==> src/rtl/fetch_pkg.sv <==
`default_nettype none
// ============================================================================
// Module      : fetch_pkg
// Description : Opcode constants and queue-entry type shared by the fetch unit.
// Revision    : 1.0
// ============================================================================
package fetch_pkg;

    localparam logic [3:0] c_OPC_HLT = 4'hF;
    localparam logic [3:0] c_OPC_B   = 4'hC;
    localparam logic [3:0] c_OPC_BR  = 4'hD;

    localparam int c_ENTRY_W = 16;

    // Field order matches the {inst, pc} packing written into fetch_fifo.
    typedef struct packed {
        logic [c_ENTRY_W-1:0] inst;
        logic [c_ENTRY_W-1:0] pc;
    } fetch_entry_t;

endpackage
`default_nettype wire

==> src/rtl/fetch_fifo.sv <==
`default_nettype none
// ============================================================================
// Module      : fetch_fifo
// Description : Power-of-two FIFO with synchronous reset and flush.
// Revision    : 1.0
// ============================================================================
module fetch_fifo #(
    parameter int WIDTH = 32,
    parameter int DEPTH = 4
) (
    input  logic                       clk,
    input  logic                       rst,
    input  logic                       i_flush,
    input  logic                       i_wr_en,
    input  logic [WIDTH-1:0]           i_wr_data,
    input  logic                       i_rd_en,
    output logic [WIDTH-1:0]           o_rd_data,
    output logic                       o_valid,
    output logic [$clog2(DEPTH):0]     o_count
);

    localparam int c_AW = $clog2(DEPTH);

    logic [WIDTH-1:0] r_mem [DEPTH];
    logic [c_AW-1:0]  r_wr_ptr;
    logic [c_AW-1:0]  r_rd_ptr;
    logic [c_AW:0]    r_count;
    logic             w_do_wr;
    logic             w_do_rd;

    assign w_do_rd = i_rd_en && (r_count != '0);
    // A write into a full queue is only accepted when a read frees a slot.
    assign w_do_wr = i_wr_en && ((r_count != (c_AW+1)'(DEPTH)) || w_do_rd);

    always_ff @(posedge clk) begin
        if (w_do_wr) begin
            r_mem[r_wr_ptr] <= i_wr_data;
        end
    end

    always_ff @(posedge clk) begin
        if (rst || i_flush) begin
            r_wr_ptr <= '0;
            r_rd_ptr <= '0;
            r_count  <= '0;
        end else begin
            if (w_do_wr) begin
                r_wr_ptr <= r_wr_ptr + 1'b1;
            end
            if (w_do_rd) begin
                r_rd_ptr <= r_rd_ptr + 1'b1;
            end
            case ({w_do_wr, w_do_rd})
                2'b10:   r_count <= r_count + 1'b1;
                2'b01:   r_count <= r_count - 1'b1;
                default: r_count <= r_count;
            endcase
        end
    end

    assign o_rd_data = r_mem[r_rd_ptr];
    assign o_valid   = (r_count != '0);
    assign o_count   = r_count;

endmodule
`default_nettype wire

==> src/rtl/fetch_unit.sv <==
`default_nettype none
// ============================================================================
// Module      : fetch_unit
// Description : Instruction fetch with credit-limited queue, HLT stop and
//               redirect flush. Optional stall counter: FETCH_STALL_CNT_EN.
// Revision    : 1.0
// ============================================================================
module fetch_unit
    import fetch_pkg::*;
#(
    parameter int                DATA_W   = 16,
    parameter int                QDEPTH   = 4,
    parameter logic [DATA_W-1:0] RESET_PC = '0,
    parameter logic [3:0]        HLT_OPC  = c_OPC_HLT
) (
    input  logic              clk,
    input  logic              rst,
    input  logic              redirect_valid,
    input  logic [DATA_W-1:0] redirect_pc,
    output logic              imem_en,
    output logic [DATA_W-1:0] imem_addr,
    input  logic [DATA_W-1:0] imem_data,
    output logic              inst_valid,
    input  logic              inst_ready,
    output logic [DATA_W-1:0] inst,
    output logic [DATA_W-1:0] inst_pc,
    output logic              halted
`ifdef FETCH_STALL_CNT_EN
    ,
    output logic [15:0]       stall_cycles
`endif
);

    localparam int c_CW = $clog2(QDEPTH) + 1;

    logic [DATA_W-1:0]   r_pc;
    logic [DATA_W-1:0]   r_req_pc;
    logic                r_inflight;
    logic                r_halted;
    logic [c_CW-1:0]     w_count;
    logic [c_CW:0]       w_used;
    logic                w_hlt_resp;
    logic                w_enq;
    logic                w_deq;
    logic                w_fetch;
    logic [2*DATA_W-1:0] w_wr_entry;
    logic [2*DATA_W-1:0] w_rd_entry;

    assign w_hlt_resp = r_inflight && (imem_data[DATA_W-1 -: 4] == HLT_OPC);
    // Queued entries plus the outstanding request must leave room for it.
    assign w_used     = {1'b0, w_count} + {{c_CW{1'b0}}, r_inflight};
    assign w_fetch    = !rst && !redirect_valid && !r_halted && !w_hlt_resp
                        && (w_used < (c_CW+1)'(QDEPTH));
    assign w_enq      = r_inflight && !redirect_valid;
    assign w_deq      = inst_valid && inst_ready;
    assign w_wr_entry = {imem_data, r_req_pc};

    always_ff @(posedge clk) begin
        if (rst) begin
            r_pc       <= RESET_PC;
            r_req_pc   <= RESET_PC;
            r_inflight <= 1'b0;
            r_halted   <= 1'b0;
        end else if (redirect_valid) begin
            r_pc       <= redirect_pc;
            r_inflight <= 1'b0;
            r_halted   <= 1'b0;
        end else begin
            r_inflight <= w_fetch;
            if (w_fetch) begin
                r_pc     <= r_pc + DATA_W'(2);
                r_req_pc <= r_pc;
            end
            if (w_hlt_resp) begin
                r_halted <= 1'b1;
            end
        end
    end

    fetch_fifo #(
        .WIDTH (2*DATA_W),
        .DEPTH (QDEPTH)
    ) u_fifo (
        .clk       (clk),
        .rst       (rst),
        .i_flush   (redirect_valid),
        .i_wr_en   (w_enq),
        .i_wr_data (w_wr_entry),
        .i_rd_en   (w_deq),
        .o_rd_data (w_rd_entry),
        .o_valid   (inst_valid),
        .o_count   (w_count)
    );

    assign imem_en   = w_fetch;
    assign imem_addr = r_pc;
    assign inst      = w_rd_entry[2*DATA_W-1:DATA_W];
    assign inst_pc   = w_rd_entry[DATA_W-1:0];
    assign halted    = r_halted;

`ifdef FETCH_STALL_CNT_EN
    logic [15:0] r_stall_cnt;

    always_ff @(posedge clk) begin
        if (rst) begin
            r_stall_cnt <= '0;
        end else if (inst_valid && !inst_ready && (r_stall_cnt != 16'hFFFF)) begin
            r_stall_cnt <= r_stall_cnt + 16'd1;
        end
    end

    assign stall_cycles = r_stall_cnt;
`endif

endmodule
`default_nettype wire
==> config.mk <==
export PLATFORM = asap7
export DESIGN_NAME = fetch_unit
export DESIGN_NICKNAME = d
export VERILOG_FILES = /design/src/rtl/fetch_pkg.sv /design/src/rtl/fetch_fifo.sv /design/src/rtl/fetch_unit.sv
export SDC_FILE = /design/constraint.sdc
export NUM_CORES = 1
export LEC_CHECK = 0
export BUFFER_PORTS_ARGS = -buffer_cell BUFx2_ASAP7_75t_R
export CORE_AREA = 0.5 0.5 14.5 14.7
export CORNER = BC
export CTS_CLUSTER_SIZE = 25
export DETAILED_ROUTE_END_ITERATION = 10
export DIE_AREA = 0 0 15 15.2
export PLACE_DENSITY = 0.82
export SKIP_CTS_REPAIR_TIMING = 1
export SYNTH_ARGS = -nofsm -noshare
export SYNTH_HDL_FRONTEND = slang
export SYNTH_SLANG_ARGS = --single-unit
export TNS_END_PERCENT = 30
==> constraint.sdc <==
# times in ps, capacitances in fF
create_clock -name clk -period 256 [get_ports clk]
set_clock_uncertainty 5 [all_clocks]
set_input_delay 25.6 -clock clk [delete_from_list [all_inputs] [get_ports clk]]
set_output_delay 25.6 -clock clk [all_outputs]
set_load 2 [all_outputs]
Word-level counts from Yosys, hierarchy flattened
Memory sizes are Yosys's and may differ from the RTL's. A register that Yosys moved wholly into a read port is not among the register bits.
Index checks and enable logic that the tools add are counted.
- add/sub/neg operators: 6
- order comparisons: 1
- equal/unequal tests: 4
- muxes and demuxes: 7
- bitwise logic cells: 1
- reduce and logical (&&, ||, !) cells: 20
- operators by type and width (cell ; number):
    16-bit 2-to-1 mux ; 2
    16-bit by 2-bit adder with 16-bit output (second input constant) ; 1
    1-bit logical AND ; 9
    3-bit one-hot mux with 2 select lines ; 1
    2-bit by 1-bit adder with 2-bit output (second input constant) ; 2
    3-bit by 1-bit adder with 4-bit output ; 1
    4-bit == test (second input constant) ; 1
    1-bit logical NOT ; 4
    4-bit by 3-bit < comparator with 1-bit output (second input constant) ; 1
    2-bit 2-to-1 mux ; 2
    2-bit nonzero test ; 2
    3-bit by 1-bit adder with 3-bit output (second input constant) ; 1
    3-bit inequality test (second input constant) ; 1
    3-bit nonzero test ; 1
    3-bit by 1-bit subtractor with 3-bit output (second input constant) ; 1
    2-bit by 1-bit == test with 1-bit output (second input constant) ; 1
    2-bit == test (second input constant) ; 1
    1-bit logical OR ; 2
    1-bit 2-to-1 mux ; 2
    2-bit AND reduction ; 1
    2-bit OR reduction ; 1
    1-bit NOT ; 1
- flip-flop bits (word level): 41
- memory bits (writable): 128
- output and inout bits: 51
- logic and storage cells: 47
- memories: 1
- memories (memory ; words ; bits a word ; read ports ; clocked after Yosys merged registers in ; wr ports ; RTL line ; source):
    u_fifo.r_mem ; 4 ; 32 ; 1 ; 1 ; 1 ; fetch_fifo.sv:24 ; logic [WIDTH-1:0] r_mem [DEPTH];

Longest topological paths before layout
Gate-level depths: netlist of run 1.
- word-level depth: 7
- mapped depth: 8

By module
From an unflattened synthesis of run 1, not the netlist that was laid out.
- cells, all modules: 966
- area, all modules: 119.673 sq um
- modules (own cells, without submodules) (module ; instances ; cells an instance ; area each (sq um) ; sequential area each (sq um)):
    fetch_fifo ; 1 ; 754 ; 93.954 ; 39.949
    fetch_unit ; 1 ; 212 ; 25.719 ; 9.914

Worst setup path before layout of run 1
OpenSTA, ideal clock, no wires.
- kind: register -> register
- from: reg r_pc[2], in the netlist imem_addr[2]
- to: reg r_pc[12], in the netlist imem_addr[12]
- setup time: 9.1 ps
- arrival time: 208.9 ps
- data required time: 241.9 ps
- slack: 33.0 ps
- stages on the path, launching flop included: 7
- path buffers: 1
- clock period less this slack: 223.0 ps
- path through: DFFHQNx1 > OR5x1 > OR5x1 > BUFx6f > OR3x1 > AO21x1 > AO221x2
- word-level cells in the longest chain between the ends: 3
- RTL lines (what ; RTL line ; source):
    start, declared ; fetch_unit.sv:36 ; logic [DATA_W-1:0] r_pc;
    start signal, assigned ; fetch_unit.sv:65 ; r_pc <= redirect_pc;
    start signal, assigned ; fetch_unit.sv:71 ; r_pc <= r_pc + DATA_W'(2);
    16-bit by 2-bit adder with 16-bit output ; fetch_unit.sv:71 ;
    16-bit 2-to-1 mux ; fetch_unit.sv:70 ; if (w_fetch) begin
    16-bit 2-to-1 mux ; fetch_unit.sv:64 ; end else if (redirect_valid) begin
Every way passes these cells. The select of a mux whose other input is x is not followed.
A chain may end at the register's enable or synchronous reset.

==> results of run 1 <==
## worst max path at each step
stage                              startpoint                    endpoint  slack [ps]  cells past startpoint
floorplan           imem_addr[2]$_SDFFE_PP0P_  imem_addr[12]$_SDFFE_PP0P_          33                      6
global placement    imem_addr[4]$_SDFFE_PP0P_  imem_addr[12]$_SDFFE_PP0P_          30                      5
detailed placement  imem_addr[4]$_SDFFE_PP0P_  imem_addr[12]$_SDFFE_PP0P_          28                      5
CTS                     r_inflight$_SDFF_PP0_                     imem_en         -18                      5
global route                        flip-flop                 inst_pc[10]         -11                      5
finish                              flip-flop                     inst[3]          -6                      5
## power by group
group	switching, mW	internal (mW)
Clock	0.430	0.488
Sequential	0.0602	1.14
Combinational	0.181	0.241
## worst min-delay path, stage by stage
cell and delay [ps]:
BUFx2 11, BUFx2 12, BUFx2 12, AND3x1 10, AO21x1 12
## final cells by class
cell class / instances / area [um^2] / share of cell area, %
clock buffer: 20 / 4.11 / 3.00
clock inverter: 12 / 1.87 / 1.36
inverter: 105 / 4.64 / 3.39
sequential: 171 / 49.9 / 36.5
multi-input combinational: 583 / 55.9 / 40.9
tap: 104 / 3.03 / 2.22
timing repair buffer: 223 / 17.4 / 12.7
## cell families (layout without fill, tap and decap cells)
group	count (synthesis)	count (layout)	share of synthesized area, %
AO/OA/AOI/OAI	286	286	24.9
XOR/XNOR	7	7	0.985
buffers and inverters	171	360	8.35
flip-flops	171	171	43.2
AND/OR/NAND/NOR	290	290	22.6
## registers in the layout, summed over array words and instances (netlist names), named ones only
signal	count
u_fifo.o_count	3
u_fifo.r_rd_ptr	2
imem_addr	16
u_fifo.r_wr_ptr	2
r_inflight	1
r_req_pc	16
u_fifo.r_mem	128
halted	1
## per-layer routing
metal / GRT usage, % / share of wire, %
M2: 26.2 / 39
M3: 21.9 / 51
M4: 2.32 / 7.7
M7: 0 / 0
M6: 0 / 0
M5: 2.79 / 2.1
## layout by cell type, fill, tap and decap left out, types with 4 or more instances in the layout
cell and n:
BUFx10 16, BUFx6f 7, XNOR2x2 5, AOI21x1 24
AO22x1 4, OA21x2 53, BUFx3 24, NOR2x1 80
AND4x1 4, OR2x2 5, AND3x1 18, AO32x1 5
NAND3x1 4, DFFHQNx1 169, NAND2x1 87, BUFx2 191
AO21x1 145, INVx1 104, OR3x1 23, OA211x2 46
AND2x2 57
## synthesized netlist by cell type (all sizes together)
| library cell | number | area, um^2 |
|---|---|---|
| OA211 | 46 | 5.37 |
| NAND2 | 88 | 7.76 |
| OA21 | 53 | 5.41 |
| AOI21 | 24 | 2.80 |
| NAND3 | 4 | 0.642 |
| XOR2 | 1 | 0.160 |
| AOI211 | 2 | 0.350 |
| AND3 | 19 | 1.66 |
| AO22 | 4 | 0.525 |
| AND4 | 4 | 0.408 |
| INV | 105 | 4.61 |
| AO221 | 1 | 0.160 |
| BUF | 66 | 5.03 |
| AO21 | 145 | 12.7 |
| OR5 | 2 | 0.233 |
| AND2 | 57 | 4.99 |
| AOI22 | 1 | 0.146 |
| OA31 | 1 | 0.219 |
| AO32 | 5 | 0.583 |
| OR2 | 7 | 0.671 |
| OR4 | 3 | 0.306 |
| NOR2 | 80 | 7.00 |
| DFFHQN | 171 | 49.9 |
| XNOR2 | 6 | 0.977 |
| OR3 | 25 | 2.27 |
| AO33 | 1 | 0.146 |
| AND5 | 1 | 0.117 |
| OAI21 | 3 | 0.350 |
## per-stage QoR
stage          util [%]  instance area [um^2]  TNS, ps  setup WS [ps]
2_1_floorplan         -                   115        0           33.0
3_3_place_gp       62.7                   123        0           30.1
3_5_place_dp       62.7                   123        0           28.1
4_1_cts            65.8                   129     -154          -17.5
5_1_grt            70.0                   137     -182          -11.4
6_report           70.0                   137    -49.7          -5.90
==> qor.txt, run 1 <==
H-tree depth - 4
M4 Routed Length - 164 um
Std cell rows - 52
Chip Height - 15.2 um
WL final - 2.13 mm
Yosys reg bits - 171
M3 wire length - 1.08 mm
Die ar. - 228 um^2
Peak supply drop - 6.13 mV
Maximum buffer depth of the clock tree - 2
Average size of a mapped cell - 0.125 um^2
Gr ovfl total - 0
Cell count after placement - 1078
Worst path bufs/invs - 2
Hold Slack - 3.56 ps
Clock transition at the registers of the reported paths - 13 ps
Fmax - 3820 MHz
Final setup viols - 16
Final Worst Setup Slack - -5.90 ps
Unrepaired setup endpoints after global routing - yes
Status - finished, violations left
DR vias/cell - 6.87
Minimum clock period - 262 ps
HP Start - redirect_pc[1]
WP data required - 225 ps
CTS Sinks - 171
RR Endpoint - imem_addr[13]$_SDFFE_PP0P_
P per Cell Area - 18600 nW/um^2
Mapped Area - 115 um^2
Yosys cell types - 35
P&R area growth vs syn - 18.6%
Failing checks - negative setup slack
CTS tree - done
ANT cells - 0
Reg2Reg Depth - 6
Final Power - 2.54 mW
Detailed Place HPWL - 1.35 mm
Max stage delay on crit path - 54 ps
Crit Path Class - reg2out
RD Place Congestion - 0.545
Die W - 15 um
Hold Crit Endpoint - imem_addr[1]$_SDFFE_PP0P_
WL/cell - 1.75 um
Starting Density - 59.0%
Worst path cell trace - BUFx12f -> NAND2x1 -> OA211x2 -> AO21x1 -> BUFx2
Final ANT Viol Nets - 0
Fin nets - 1137
Fin crit share - 102%
Vias in the first global route - 7230
Post-Synthesis Cells - 925
Slew margin rel. - 66.2%
CP delay by family, top - flip-flops
Crit path max fanout - 61
Root Driver - BUFx4
1st-pass router iterations - 2
Gr usage total - 10.9%
Input/output buffers - 86
Static Leak - 92.2 nW
I/O pin total - 87
Largest net degree at the start of global routing - 62
Share of cells above drive strength 1 - 39.0%
R2R Setup Slk - 26 ps
Global-route wire length before repair - 3.27 mm
Wl on M2 - 833 um
Finished Layout Cells - 1218
Maxcap violations - 0
Startpoint types - flip-flop
Syn. warnings - 1
Max-slew violations - 0
Worst-Margin Slew - 108 ps
Worst r2r src - imem_addr[4]$_SDFFE_PP0P_
DRC Markers - 0
Final hold vios - 0
Vias - 8370
Register area share after synthesis - 43.2%
Iteration-0 DRC Markers - 178
Crit. End Element - output pin
Hold Path Cell Cnt - 5
Worst skew pair latency - 63 ps
Core Region - 196 um^2
Arrival time of the worst setup path - 231 ps
Min-Delay Path Class - in2reg
Filler instances - 967
Cts bufs inserted - 17
Slowest cell on the critical path - DFFHQNx3
Syn_nets - 961
Power figures use the tool's default switching activity.
==> run 2, diff against run 1 <==
MAX_ROUTING_LAYER = M5   (was default)
==> run 2 against run 1 <==
Against the previous run: the flow still finishes with violations (negative setup slack); final cell count down 0.16%; total power increased by 5.0%; non-clock buffer count shrank 2; design area increased by 0.55%; die area is the same; utilization rose by 0.39 points; global-route usage rose by 3.3 points; worst hold slack got worse by 0.70 ps.
==> qor.txt, run 2 (synthesis results as in run 1) <==
Gr usage total - 14.2% (was 10.9%)
Combinational share of power - 15.7% (was 16.6%)
Startpoint types - flip-flop (unchanged)
Std cell rows - 52 (unchanged)
Gr ovfl total - 0 (unchanged)
Iteration-0 DRC Markers - 239 (was 178)
Core Region - 196 um^2 (unchanged)
Max-slew violations - 0 (unchanged)
WL final - 2.12 mm (was 2.13 mm)
Cell count after placement - 1078 (unchanged)
Worst-Margin Slew - 106 ps (was 108 ps)
H-tree depth - 4 (unchanged)
1st-pass router iterations - 4 (was 2)
Min-Delay Path Class - in2reg (unchanged)
WP data required - 225 ps (about the same)
Maxcap violations - 0 (unchanged)
Share of cells above drive strength 1 - 38.8% (was 39.0%)
RD Place Congestion - 0.562 (was 0.545)
Max FFs per register - 128 (unchanged)
Biggest register - u_fifo.r_mem (unchanged)
Cts bufs inserted - 17 (unchanged)
Clock network power share - 39.3% (was 36.2%)
P per Cell Area - 19400 nW/um^2 (was 18600 nW/um^2)
Vias in the first global route - 7298 (was 7230)
Worst skew pair latency - 63 ps (about the same)
DR vias/cell - 6.77 (was 6.87)
Peak supply drop - 6.57 mV (was 6.13 mV)
Fin crit share - 104% (was 102%)
Clock transition at the registers of the reported paths - 14 ps (was 13 ps)
Input/output buffers - 86 (unchanged)
Most common cell after layout, fill and taps aside - BUFx2 (unchanged)
WL/cell - 1.74 um (was 1.75 um)
Maximum buffer depth of the clock tree - 2 (unchanged)
Global-route wire length before repair - 3.28 mm (was 3.27 mm)
Arrival time of the worst setup path - 236 ps (was 231 ps)
Detailed Place HPWL - 1.36 mm (was 1.35 mm)
Finished Layout Cells - 1216 (was 1218)
Die W - 15 um (unchanged)
Fmax - 3760 MHz (was 3820 MHz)
Die ar. - 228 um^2 (unchanged)
Status - finished, violations left (unchanged)
Failing checks - negative setup slack (unchanged)
Commonest non-fill, non-tap cells in the layout - BUFx2 (182), DFFHQNx1 (169), AO21x1 (145), INVx1 (104), NAND2x1 (87) (was BUFx2 (191), DFFHQNx1 (169), AO21x1 (145), INVx1 (104), NAND2x1 (87))
Final Worst Setup Slack - -10.2 ps (was -5.90 ps)
CTS tree - done (unchanged)
Final setup viols - 12 (was 16)
Root Driver - BUFx4 (unchanged)
Fin nets - 1135 (was 1137)
Static Leak - 93.7 nW (was 92.2 nW)
Chip Height - 15.2 um (unchanged)
Vias - 8237 (was 8370)
Largest net degree at the start of global routing - 62 (unchanged)
Starting Density - 59.0% (unchanged)
Crit Path Class - reg2out (unchanged)
Final hold vios - 0 (unchanged)
Switching power - 0.673 mW (was 0.671 mW)
Final ANT Viol Nets - 0 (unchanged)
Crit path max fanout - 61 (unchanged)
Slew margin rel. - 66.9% (was 66.2%)
Crit. End Element - output pin (unchanged)
Sw frac - 25.2% (was 26.4%)
Util after Layout - 70.3% (was 70.0%)
CTS Sinks - 171 (unchanged)
DRC Markers - 0 (unchanged)
Unrepaired setup endpoints after global routing - yes (unchanged)
Internal Power - 1.99 mW (was 1.87 mW)
Minimum clock period - 266 ps (was 262 ps)
P&R area growth vs syn - 19.2% (was 18.6%)
Sequential share of power - 45.0% (was 47.2%)
I/O pin total - 87 (unchanged)
ANT cells - 0 (unchanged)
## run 2: worst paths after layout
kind / startpoint / end / slack (ps) / depth (start not counted)
hold reg to reg: u_fifo.r_mem[1][15]$_DFFE_PP_ / u_fifo.r_mem[1][15]$_DFFE_PP_ / 33 / 1
setup / recovery: flip-flop / inst[3] / -10 / 4
hold / removal: rst / r_req_pc[12]$_SDFFE_PP0P_ / 3 / 4
setup reg to reg: imem_addr[4]$_SDFFE_PP0P_ / imem_addr[13]$_SDFFE_PP0P_ / 25 / 6
## run 2: power groups by stage
stage          clock network [mW]  registers (mW)  logic [mW]
2_1_floorplan                   0            1.23       0.289
3_3_place_gp                    0            1.23       0.373
3_5_place_dp                    0            1.23       0.376
4_1_cts                      1.05            1.20       0.378
5_1_grt                      1.08            1.20       0.438
6_report                     1.05            1.20       0.419
## run 2: stage by stage
step	power (mW)	setup TNS [ps]	hold slack [ps]	setup WS, ps	instance area (um^2)
final	2.67	-74.6	2.86	-10.2	138
after CTS	2.63	-121	-30.3	-15.7	129
after global routing	2.72	-34.1	1.44	-3.91	138
after detailed placement	1.61	0	32.6	27.5	123
after global placement	1.60	0	32.3	30.2	123
after floorplan	1.51	0	22.9	33.0	115
## run 2: routing by layer
metal	routed length, um	GRT usage, %	part of all wire (%)	vias up
M4	167	2.29	7.9	65
M5	38	2.62	1.8	0
M7	0	-	0	-
M1	-	-	-	3387
M3	1070	22.1	51	405
M6	0	-	0	0
M2	840	26.2	40	4380
## run 2: worst max-delay path, cell delays in order (launching register included)
cell	delay (ps)
DFFHQNx3	56
BUFx16f	22
OA211x2	36
AO21x1	16
BUFx2	15
## run 2: layout make-up
type                       instances  area, um^2
timing repair buffer             221        17.4
inverter                         105        4.64
fill                             959        58.0
clock buffer                      22        5.23
multi-input combinational        583        55.9
clock inverter                    10        1.46
tap                              104        3.03
sequential                       171        49.9
==> run 3, diff against run 2 <==
CORE_AREA = 1 1 15 15.2   (was 0.5 0.5 14.5 14.7)
DIE_AREA = 0 0 16 16.2   (was 0 0 15 15.2)
==> run 3 against run 2 <==
Against the previous run: the flow still finishes with violations (negative setup slack); die area rose by 14%; combinational power up 3%; count of clock-buffer cells in the layout down 1; non-clock buffer count is 7 higher; final cell count grew 0.58%; worst hold slack better by 0.75 ps.
==> qor.txt, run 3 (synthesis results as in run 1) <==
Vias - 8431 (was 8237)
Worst-Margin Slew - 111 ps (was 106 ps)
Commonest non-fill, non-tap cells in the layout - DFFHQNx1 (169), BUFx2 (165), AO21x1 (145), INVx1 (103), NAND2x1 (86) (was BUFx2 (182), DFFHQNx1 (169), AO21x1 (145), INVx1 (104), NAND2x1 (87))
Status - finished, violations left (unchanged)
Input/output buffers - 86 (unchanged)
Cell count after placement - 1072 (was 1078)
Gr ovfl total - 0 (unchanged)
Worst skew pair latency - 64 ps (was 63 ps)
Gr usage total - 12.4% (was 14.2%)
DR vias/cell - 6.89 (was 6.77)
Maximum buffer depth of the clock tree - 2 (unchanged)
HP Start - rst (unchanged)
Iteration-0 DRC Markers - 124 (was 239)
Root Driver - BUFx4 (unchanged)
Util after Layout - 71.7% (was 70.3%)
R2R Setup Slk - 23 ps (was 25 ps)
Detailed Place HPWL - 1.34 mm (was 1.36 mm)
Vias in the first global route - 6959 (was 7298)
Final setup viols - 2 (was 12)
Max-slew violations - 0 (unchanged)
Slowest cell on the critical path - DFFHQNx3 (unchanged)
Cts bufs inserted - 17 (unchanged)
Failing checks - negative setup slack (unchanged)
Crit path max fanout - 8 (was 61)
Setup TNS - -0.671 ps (was -74.6 ps)
RR Endpoint - imem_addr[13]$_SDFFE_PP0P_ (unchanged)
H-tree depth - 4 (unchanged)
CTS tree - done (unchanged)
RD Place Congestion - 0.562 (about the same)
Unrepaired setup endpoints after global routing - yes (unchanged)
Final hold vios - 0 (unchanged)
Slew margin rel. - 65.3% (was 66.9%)
Reg2Reg Depth - 6 (unchanged)
Startpoint types - flip-flop (unchanged)
Fin crit share - 100% (was 104%)
Max stage delay on crit path - 60 ps (was 56 ps)
WP data required - 225 ps (about the same)
Share of cells above drive strength 1 - 39.4% (was 38.8%)
Static Leak - 99.0 nW (was 93.7 nW)
Fmax - 3900 MHz (was 3760 MHz)
I/O pin total - 87 (unchanged)
Worst path cell trace - BUFx6f -> BUFx16f -> NAND2x1 -> OA211x2 -> AO21x1 -> BUFx3 (was BUFx16f -> OA211x2 -> AO21x1 -> BUFx2)
Max FFs per register - 128 (unchanged)
Hold Crit Endpoint - r_req_pc[12]$_SDFFE_PP0P_ (unchanged)
Min-Delay Path Class - in2reg (unchanged)
Die W - 16 um (was 15 um)
Maxcap violations - 0 (unchanged)
WL final - 2.34 mm (was 2.12 mm)
Clock transition at the registers of the reported paths - 13 ps (was 14 ps)
WL/cell - 1.91 um (was 1.74 um)
Crit. End Element - output pin (unchanged)
Global-route wire length before repair - 3.28 mm (about the same)
P per Cell Area - 19200 nW/um^2 (was 19400 nW/um^2)
Final ANT Viol Nets - 0 (unchanged)
Peak supply drop - 6.87 mV (was 6.57 mV)
Chip Height - 16.2 um (was 15.2 um)
Starting Density - 59.0% (unchanged)
Hold Slack - 3.61 ps (was 2.86 ps)
Arrival time of the worst setup path - 226 ps (was 236 ps)
Std cell rows - 52 (unchanged)
Crit Path Class - reg2out (unchanged)
1st-pass router iterations - 4 (unchanged)
Final Worst Setup Slack - -0.525 ps (was -10.2 ps)
P&R area growth vs syn - 21.5% (was 19.2%)
DRC Markers - 0 (unchanged)
Most common cell after layout, fill and taps aside - DFFHQNx1 (was BUFx2)
Largest net degree at the start of global routing - 129 (was 62)
Core Region - 196 um^2 (unchanged)
Worst r2r src - imem_addr[4]$_SDFFE_PP0P_ (unchanged)
Pre-CTS setup slack - 26.4 ps (was 27.5 ps)
Biggest register - u_fifo.r_mem (unchanged)
CTS Sinks - 171 (unchanged)
Fin nets - 1142 (was 1135)
Minimum clock period - 257 ps (was 266 ps)
Hold Path Cell Cnt - 4 (unchanged)
Finished Layout Cells - 1223 (was 1216)
ANT cells - 0 (unchanged)
Die ar. - 259 um^2 (was 228 um^2)
run 3: changes by cell type in the layout (fill, tap and decap cells not counted), sizes merged:
cell,before,now
INV,113,112
BUF,243,249
CKINVDC,2,4
run 3: worst max path at each step:
stage | end | cells past startpoint
6_report | inst_pc[4] | 6
5_1_grt | inst[0] | 6
2_1_floorplan | imem_addr[12]$_SDFFE_PP0P_ | 6
3_5_place_dp | imem_addr[12]$_SDFFE_PP0P_ | 5
3_3_place_gp | imem_addr[12]$_SDFFE_PP0P_ | 5
4_1_cts | imem_en | 5
run 3: routing by layer:
layer  track usage, %  up-vias  wire (um)
M1                  -     3402          -
M2               22.7     4474        877
M3               18.7      488       1180
M4               2.75       67        231
M5               2.36        0         52
M6                  -        0          0
M7                  -        -          0
run 3: power by group:
| group | switching, mW | internal (mW) |
|---|---|---|
| sequential | 0.0608 | 1.14 |
| clock | 0.448 | 0.614 |
| combinational | 0.182 | 0.248 |
| total | 0.691 | 2.00 |
run 3: critical path, delay by kind of cell, from the launching register on:
kind	cells	cell delay [ps]
AOI/OAI and AO/OA	2	43
DFF	1	60
and+or+nand+nor	1	6
buffers and inverters	3	50
run 3: per-stage QoR:
stage / total power, mW / instance area, um^2
final: 2.69 / 140
after detailed placement: 1.61 / 122
after floorplan: 1.51 / 115
after CTS: 2.64 / 130
after global routing: 2.75 / 140
after global placement: 1.60 / 122
run 3: layout make-up:
class                      instances  area [um^2]
fill                             914         55.4
inverter                         105         4.67
clock buffer                      21         5.12
sequential                       171         49.9
tap                              104         3.03
clock inverter                    11         2.06
timing repair buffer             228         19.4
multi-input combinational        583         56.0
